`src/rtl/irq_gateway.sv`:
```
// irq_gateway: synchronises raw interrupt sources, qualifies them as edge or level,
// queues edge events per line and holds a clean request until the controller completes it.
module irq_gateway #(
  parameter int N_IRQ  = 16,
  parameter int QDEPTH = 3
) (
  input  logic             clk_i,
  input  logic             rst_ni,
  input  logic [N_IRQ-1:0] src_i,
  input  logic [N_IRQ-1:0] mode_i,
  input  logic [N_IRQ-1:0] irq_ret_i,
  input  logic [N_IRQ-1:0] lost_clr_i,
  output logic [N_IRQ-1:0] irq_req_o,
  output logic [N_IRQ-1:0] pending_o,
  output logic [N_IRQ-1:0] lost_o
);
  localparam int            CW     = $clog2(QDEPTH + 1);
  localparam logic [CW-1:0] C_QMAX = CW'(QDEPTH);
  localparam logic [CW-1:0] C_ONE  = CW'(1);
  localparam logic [CW-1:0] C_ZERO = CW'(0);

  typedef enum logic [1:0] {
    ST_IDLE = 2'd0,
    ST_PEND = 2'd1,
    ST_HOLD = 2'd2
  } state_t;

  logic [N_IRQ-1:0] r_sync1;
  logic [N_IRQ-1:0] r_sync2;
  logic [N_IRQ-1:0] r_sd;
  logic [N_IRQ-1:0] r_mode_q;
  logic [N_IRQ-1:0] w_rise;

  // Two-flop synchroniser, one-cycle delay for edge detection, and mode register.
  always_ff @(posedge clk_i) begin
    if (!rst_ni) begin
      r_sync1  <= {N_IRQ{1'b0}};
      r_sync2  <= {N_IRQ{1'b0}};
      r_sd     <= {N_IRQ{1'b0}};
      r_mode_q <= {N_IRQ{1'b0}};
    end else begin
      r_sync1  <= src_i;
      r_sync2  <= r_sync1;
      r_sd     <= r_sync2;
      r_mode_q <= mode_i;
    end
  end

  assign w_rise = r_sync2 & ~r_sd;

  for (genvar k = 0; k < N_IRQ; k++) begin : g_line
    state_t        r_state;
    state_t        w_state_nx;
    logic [CW-1:0] r_cnt;
    logic [CW-1:0] w_cnt_nx;
    logic          r_lost;
    logic          w_lost_nx;
    logic          r_req;
    logic          r_pend;
    logic          w_edge;
    logic          w_ret;
    logic          w_flip;
    logic          w_inc;
    logic          w_dec;
    logic          w_ovf;

    assign w_edge = r_mode_q[k];
    // Completion only counts while the request is actually being presented.
    assign w_ret  = irq_ret_i[k] & (r_state == ST_PEND);
    assign w_flip = mode_i[k] ^ r_mode_q[k];
    assign w_inc  = w_edge & w_rise[k] & ~w_ret;
    assign w_dec  = w_edge & w_ret & ~w_rise[k];
    assign w_ovf  = w_inc & (r_cnt == C_QMAX);

    // Queue counter, lost flag and per-line next state.
    always_comb begin
      w_state_nx = r_state;
      w_cnt_nx   = r_cnt;
      w_lost_nx  = r_lost;
      if (w_ovf) begin
        w_lost_nx = 1'b1;
      end else if (lost_clr_i[k]) begin
        w_lost_nx = 1'b0;
      end else begin
        w_lost_nx = r_lost;
      end
      if (w_flip) begin
        w_state_nx = ST_IDLE;
        w_cnt_nx   = C_ZERO;
      end else begin
        if (!w_edge) begin
          w_cnt_nx = C_ZERO;
        end else if (w_inc && !w_ovf) begin
          w_cnt_nx = r_cnt + C_ONE;
        end else if (w_dec && (r_cnt != C_ZERO)) begin
          w_cnt_nx = r_cnt - C_ONE;
        end else begin
          w_cnt_nx = r_cnt;
        end
        case (r_state)
          ST_IDLE: begin
            if (w_edge ? w_rise[k] : r_sync2[k]) w_state_nx = ST_PEND;
            else                                 w_state_nx = ST_IDLE;
          end
          ST_PEND: begin
            if (irq_ret_i[k]) w_state_nx = ST_HOLD;
            else              w_state_nx = ST_PEND;
          end
          // Re-arm on the updated count so an edge landing in the gap is not stranded.
          ST_HOLD: begin
            if (w_edge ? (w_cnt_nx != C_ZERO) : r_sync2[k]) w_state_nx = ST_PEND;
            else                                            w_state_nx = ST_IDLE;
          end
          default: w_state_nx = ST_IDLE;
        endcase
      end
    end

    // Line state, counter and registered outputs.
    always_ff @(posedge clk_i) begin
      if (!rst_ni) begin
        r_state <= ST_IDLE;
        r_cnt   <= C_ZERO;
        r_lost  <= 1'b0;
        r_req   <= 1'b0;
        r_pend  <= 1'b0;
      end else begin
        r_state <= w_state_nx;
        r_cnt   <= w_cnt_nx;
        r_lost  <= w_lost_nx;
        r_req   <= (w_state_nx == ST_PEND);
        r_pend  <= (w_state_nx != ST_IDLE);
      end
    end

    assign irq_req_o[k] = r_req;
    assign pending_o[k] = r_pend;
    assign lost_o[k]    = r_lost;
  end

endmodule

```
`config.mk`:
```
export PLATFORM = ihp-sg13g2
export DESIGN_NAME = irq_gateway
export DESIGN_NICKNAME = d
export VERILOG_FILES = /design/src/rtl/irq_gateway.sv
export SDC_FILE = /design/constraint.sdc
export NUM_CORES = 1
export LEC_CHECK = 0
export BUFFER_PORTS_ARGS = -buffer_cell sg13g2_buf_2
export CORE_MARGIN = 35
export CORE_UTILIZATION = 40
export CTS_BUF_LIST = sg13g2_buf_4 sg13g2_buf_8
export CTS_CLUSTER_SIZE = 4
export DETAILED_ROUTE_END_ITERATION = 7
export GPL_TIMING_DRIVEN = 0
export SKIP_CTS_REPAIR_TIMING = 1
export SLEW_MARGIN = 10
export SYNTH_ARGS = -nofsm -noshare
export SYNTH_HDL_FRONTEND = slang
export SYNTH_SLANG_ARGS = --single-unit
```
`constraint.sdc`:
```
create_clock -name clk_i -period 1.8 [get_ports clk_i]
set_clock_uncertainty 0.15 [all_clocks]
set_input_delay 0.45 -clock clk_i [delete_from_list [all_inputs] [get_ports clk_i]]
set_output_delay 0.45 -clock clk_i [all_outputs]
set_load 0.02 [all_outputs]
```
==> results of run 1 <==
==> per-layer routing <==
| metal | vias to the layer above | wire length [um] | global-route usage |
|---|---|---|---|
| Metal2 | 2346 | 13500 | 0.124 |
| Metal5 | - | 0 | 0 |
| Metal4 | 0 | 389 | 0.000919 |
| Metal3 | 52 | 11400 | 0.0883 |
| Metal1 | 3173 | - | - |
==> layout make-up <==
cell class | count | area share
buffer | 77 | 0.0403
clock buffer | 49 | 0.0683
inverter | 4 | 0.00139
multi-input combinational | 533 | 0.293
sequential | 160 | 0.463
tie | 160 | 0.0687
timing repair buffer | 122 | 0.0647
==> where the power goes <==
part,total [W],switching (W),internal (W)
Sequential,0.00494,0.0000339,0.00491
Combinational,0.000309,0.000172,0.000137
Clock,0.00303,0.00104,0.00199
Total,0.00828,0.00124,0.00703
==> flip-flops by register name (all words and copies together), names as in the netlist <==
| signal | cells |
|---|---|
| r_mode_q | 16 |
| g_line.r_cnt | 32 |
| r_sync2 | 16 |
| g_line.r_pend | 16 |
| g_line.r_req | 10 |
| g_line.r_lost | 16 |
| r_sync1 | 16 |
| r_sd | 16 |
| g_line.r_state | 22 |
==> cells by family after synthesis <==
group,synth area share
other cells,0.000537
xor+xnor,0.0183
compound gates,0.100
buf+inv,0.0523
flops,0.580
simple gates,0.248
==> worst max path at each step <==
stage	startpoint	to	slack [ps]	cells after the start
floorplan	irq_ret_i[9]	g_line[9].r_lost$_SDFFE_PN0P_	650	5
global placement	irq_ret_i[3]	g_line[3].r_lost$_SDFFE_PN0P_	430	6
detailed placement	rst_ni	g_line[15].r_pend$_SDFF_PN0_	-570	8
CTS	rst_ni	g_line[15].r_pend$_SDFF_PN0_	-240	8
global route	rst_ni	g_line[0].r_lost$_SDFFE_PN0P_	80	8
finish	rst_ni	g_line[0].r_lost$_SDFFE_PN0P_	260	8
==> synthesized netlist by cell type (18+ instances only) <==
cell / n
nor2_1: 59
dfrbpq_1: 160
nand2_1: 77
nand2b_1: 47
and2_1: 78
buf_1: 48
or2_1: 29
nand3b_1: 30
buf_2: 21
nor2b_1: 18
a21oi_1: 71
o21ai_1: 37
==> worst max-delay path: cells and delay by family <==
kind,cells,cell delay (ps)
AO/OA/AOI/OAI,1,120
buffers and inverters,7,970
==> per-stage QoR <==
step / instances / utilization / hold WS, ps / TNS [ps] / setup WS (ps)
after detailed placement: 1056 / 0.484 / 102 / -25140 / -567
after floorplan: 934 / - / 99.0 / 0 / 651
after CTS: 1105 / 0.519 / 105 / -5930 / -236
after global routing: 1105 / 0.519 / 108 / 0 / 83.8
final: 1105 / 0.519 / 105 / 0 / 257
after global placement: 1046 / 0.481 / 100 / 0 / 433
==> impl_metrics.env, run 1 <==
export IMPL_outcome="finished with violations"
export IMPL_violations="max-fanout violations"
export IMPL_grt_overflow_total=0
export IMPL_holdPathEnd="r_sync2[5]$_SDFF_PN0_"
export IMPL_nWellTaps=0
export IMPL_drtAntennaViolNets=0
export IMPL_reg2reg_from="g_line[3].r_state[1]$_SDFF_PN0_"
export IMPL_ctsLongestPathBuffers=3
export IMPL_start_util=0.415
export IMPL_num_rows=47
export IMPL_cts_made_buffers=49
export IMPL_cts_tree="done"
export IMPL_crit_top_cell="buf_2"
export IMPL_io_buffers=112
export IMPL_dpl_hpwl_um=19700
export IMPL_die_h_um=254
export IMPL_grt_first_pass_wirelength_um=38900
export IMPL_slew_headroom=0.887
export IMPL_route_detailed_drc=0
export IMPL_hold_viol=0
export IMPL_multi_input_comb_area_um2=4960
export IMPL_synthFlopType="dfrbpq_1"
export IMPL_synth_top_area_frac=0.580
export IMPL_slowest_delay_ps=220
export IMPL_synthCells=775
export IMPL_final_cell_mix="160 x dfrbpq_1, 160 x tiehi, 136 x buf_2"
export IMPL_reg2reg_depth=5
export IMPL_n_antenna_cell=0
export IMPL_clk_pin_slew_ps=30
export IMPL_synth_area_um2=13500
export IMPL_yosysSeqAreaShare=0.580
export IMPL_min_period_ps=1540
export IMPL_finalMaxSlewViolations=0
export IMPL_worst_pin_slew_ps=283
export IMPL_final_nets=1173
export IMPL_drt_total_wl_um=25300
export IMPL_fin_crit_sh=0.857
export IMPL_synth_cell_types=26
export IMPL_gp_congestion=0.537
export IMPL_post_dp_cell_area_um2=15800
export IMPL_vdd_drop_max_mv=8.01
export IMPL_rsz0062_at_grt="false"
export IMPL_dieArea_um2=64400
export IMPL_hold_start="r_sync1[5]$_SDFF_PN0_"
export IMPL_setup_viol=0
export IMPL_fin_area_um2=16900
export IMPL_cp_start_kind="input port"
export IMPL_htreeDepth=5
export IMPL_min_path_type="register to register"
export IMPL_die_x_um=254
export IMPL_grt_usage=0.0526
export IMPL_n_fill_cell=1888
export IMPL_slowest_stage="buf_1"
export IMPL_wl_per_cell_um=22.9
export IMPL_grt_max_degree=17
export IMPL_drtIter0Drc=237
export IMPL_drive_gt1_frac=0.191
export IMPL_cp_end_kind="register"
export IMPL_required_ps=1810
export IMPL_area_delta_synth_final_pct=25.2
export IMPL_grt_pass1_vias=5750
export IMPL_drv_fanout=1
export IMPL_crit_chain="buf_8 > buf_2 > buf_8 > buf_2 > inv_2 > buf_2 > buf_1 > a21oi_1"
export IMPL_yosysWarnings=1
export IMPL_syn_area_per_cell_um2=17.4
export IMPL_hold_depth=1
export IMPL_dr_total_vias=5571
export IMPL_ios=114
export IMPL_synth_area_leaders="dfrbpq_1 58%, and2_1 5.2%, a21oi_1 4.8%"
export IMPL_leakage_nw=1060
export IMPL_worstPathMaxFanout=8
export IMPL_p_per_area_nw_per_um2=489
export IMPL_fmax_ghz=0.648
export IMPL_critPathKind="input port to register"
export IMPL_rr_endpoint="g_line[3].r_lost$_SDFFE_PN0P_"
export IMPL_root_buffer="buf_8"
export IMPL_synth_ff_latch_count=160
export IMPL_core_area_um2=32600
export IMPL_cts_sinks=160
export IMPL_via_per_inst=5.04
export IMPL_register_area_um2=7840
export IMPL_drv_cap=0
export IMPL_p_total_w=0.00828
export IMPL_yosysTopAreaCell="dfrbpq_1"
export IMPL_clk_latency_ps=300
export IMPL_first_pass_iters=4
export IMPL_antenna_found_initial=0
export IMPL_arrival_ps=1560
export IMPL_reg2reg_slack_ps=720
Power figures use the tool's default switching activity.
==> inputs of run 2 (changes only) <==
Settings changed: ABC_AREA from default to 1.
==> impl_metrics.env, run 2 <==
export IMPL_outcome="finished with violations"
export IMPL_violations="max-fanout violations"
export IMPL_fmax_ghz=0.630
export IMPL_synthMuxAreaShare=0
export IMPL_setup_viol=0
export IMPL_hold_depth=2
export IMPL_nWellTaps=0
export IMPL_dpl_hpwl_um=21300
export IMPL_hold_viol=0
export IMPL_worstPathMaxFanout=8
export IMPL_min_period_ps=1590
export IMPL_reg2reg_from="g_line[9].r_state[0]$_SDFF_PN0_"
export IMPL_ios=114
export IMPL_cp_start_kind="input port"
export IMPL_yosysWarnings=1
export IMPL_final_core_util=0.504
export IMPL_route_detailed_drc=0
export IMPL_synth_most_common_cell="dfrbpq_1"
export IMPL_cts_sinks=160
export IMPL_cts_made_buffers=49
export IMPL_syn_area_per_cell_um2=14.8
export IMPL_synthCells=1020
export IMPL_yosysSeqAreaShare=0.520
export IMPL_dr_total_vias=6218
export IMPL_rr_endpoint="g_line[9].r_pend$_SDFF_PN0_"
export IMPL_clk_latency_ps=300
export IMPL_area_delta_synth_final_pct=22.6
export IMPL_required_ps=1820
export IMPL_synth_ff_latch_count=160
export IMPL_htreeDepth=5
export IMPL_dieArea_um2=69800
export IMPL_holdPathEnd="r_sync2[6]$_SDFF_PN0_"
export IMPL_crit_top_cell="buf_2"
export IMPL_start_util=0.411
export IMPL_dpl_worst_slack_ps=-358
export IMPL_synthFlopType="dfrbpq_1"
export IMPL_drive_gt1_frac=0.278
export IMPL_tns_ps=0
export IMPL_vdd_drop_max_mv=7.37
export IMPL_drv_fanout=1
export IMPL_regMostFlops="g_line.r_cnt"
export IMPL_slowest_stage="buf_1"
export IMPL_synth_xor_area_frac=0.00867
export IMPL_leakage_nw=1220
export IMPL_slew_headroom=0.884
export IMPL_grt_max_degree=17
export IMPL_critPathKind="input port to register"
export IMPL_rsz0062_at_grt="false"
export IMPL_wl_per_cell_um=19.6
export IMPL_fin_crit_sh=0.881
export IMPL_hold_start="r_sync1[6]$_SDFF_PN0_"
export IMPL_grt_overflow_total=0
export IMPL_reg2reg_slack_ps=550
export IMPL_layout_setup_ws_ps=213
export IMPL_synth_compound_area_share=0.0545
export IMPL_largest_register_ffs=32
export IMPL_n_antenna_cell=0
export IMPL_root_buffer="buf_8"
export IMPL_finalMaxSlewViolations=0
export IMPL_synth_cell_types=24
export IMPL_worst_pin_slew_ps=291
export IMPL_ys_top_cells_by_count="160 x dfrbpq_1, 158 x nand2_1, 144 x inv_1"
export IMPL_grt_usage=0.0509
export IMPL_grt_pass1_vias=6441
export IMPL_first_pass_iters=4
export IMPL_ctsLongestPathBuffers=3
export IMPL_synth_comb_area_leader="simple AND/OR/NAND/NOR gates"
export IMPL_drtAntennaViolNets=0
export IMPL_synth_area_leaders="dfrbpq_1 52%, nand2_1 7.6%, nand2_2 5.9%"
export IMPL_n_fill_cell=2201
export IMPL_p_per_area_nw_per_um2=456
export IMPL_gp_congestion=0.525
export IMPL_die_x_um=264
export IMPL_final_cell_mix="160 x dfrbpq_1, 160 x tiehi, 158 x nand2_1"
export IMPL_grt_first_pass_wirelength_um=40800
export IMPL_num_rows=50
export IMPL_core_area_um2=36700
export IMPL_p_total_w=0.00843
export IMPL_yosysTopAreaCell="dfrbpq_1"
export IMPL_cts_tree="done"
export IMPL_via_per_inst=4.60
export IMPL_crit_chain="buf_2 > inv_1 > buf_2 > buf_2 > buf_1 > buf_1 > a21oi_1"
export IMPL_drv_cap=0
export IMPL_reg_top3="g_line.r_cnt: 32 flops, g_line.r_state: 22 flops"
export IMPL_antenna_found_initial=0
export IMPL_cp_end_kind="register"
export IMPL_arrival_ps=1610
export IMPL_final_nets=1419
export IMPL_synth_area_um2=15100
export IMPL_die_h_um=264
export IMPL_drt_total_wl_um=26500
export IMPL_clk_pin_slew_ps=30
export IMPL_drtIter0Drc=268
export IMPL_slowest_delay_ps=260
export IMPL_io_buffers=113
export IMPL_reg2reg_depth=12
export IMPL_synth_top_area_frac=0.520
export IMPL_min_path_type="register to register"
export IMPL_synth_simple_area_share=0.314
-- run 2: power breakdown --
part           internal (W)  total (W)  switching [W]
logic              0.000172   0.000429       0.000257
clock network       0.00199    0.00303        0.00104
registers           0.00493    0.00497      0.0000398
total               0.00709    0.00843        0.00134
-- run 2: per-layer routing --
layer	vias up	global-route usage	wire, um
Metal1	3682	-	-
Metal2	2491	0.125	15000
Metal3	45	0.0825	11300
Metal4	0	0	266
Metal5	-	0	0
-- run 2: layout make-up --
class                           instances  area [um2]  area share
Sequential cell                       160        7840       0.424
Inverter                              187        1120      0.0605
Tie cell                              160        1160      0.0628
Clock buffer                           49        1160      0.0625
Timing Repair Buffer                  123        1100      0.0595
Buffer                                 58         428      0.0232
Multi-Input combinational cell        614        5680       0.307
-- run 2: kinds of logic after synthesis --
kind of cell / after synthesis
other: 1
buffers and inverters: 245
and+or+nand+nor: 515
xor gates and xnor gates: 9
DFF: 160
AOI/OAI and AO/OA: 90
-- run 2: worst max-delay path by stage --
stage | start | to | slack [ps] | cells after the start
final | rst_ni | g_line[0].r_lost$_SDFFE_PN0P_ | 210 | 7
after floorplan | irq_ret_i[5] | g_line[5].r_pend$_SDFF_PN0_ | 460 | 12
after detailed placement | rst_ni | g_line[2].r_lost$_SDFFE_PN0P_ | -360 | 7
after CTS | rst_ni | g_line[2].r_lost$_SDFFE_PN0P_ | -30 | 7
after global routing | rst_ni | g_line[2].r_lost$_SDFFE_PN0P_ | 110 | 7
after global placement | rst_ni | g_line[1].r_lost$_SDFFE_PN0P_ | 60 | 5
-- run 2: stage by stage --
step	instances	cell area, um2	hold slack (ps)
detailed placement	1302	17300	96.3
floorplan	1179	16200	91.2
CTS	1351	18500	95.9
global route	1351	18500	104
global placement	1292	17300	94.0
finish	1351	18500	98.0
-- run 2: worst max-delay path, delay by kind of cell --
family          cells  cell delay (ps)
buf+inv             6             1070
compound gates      1               80
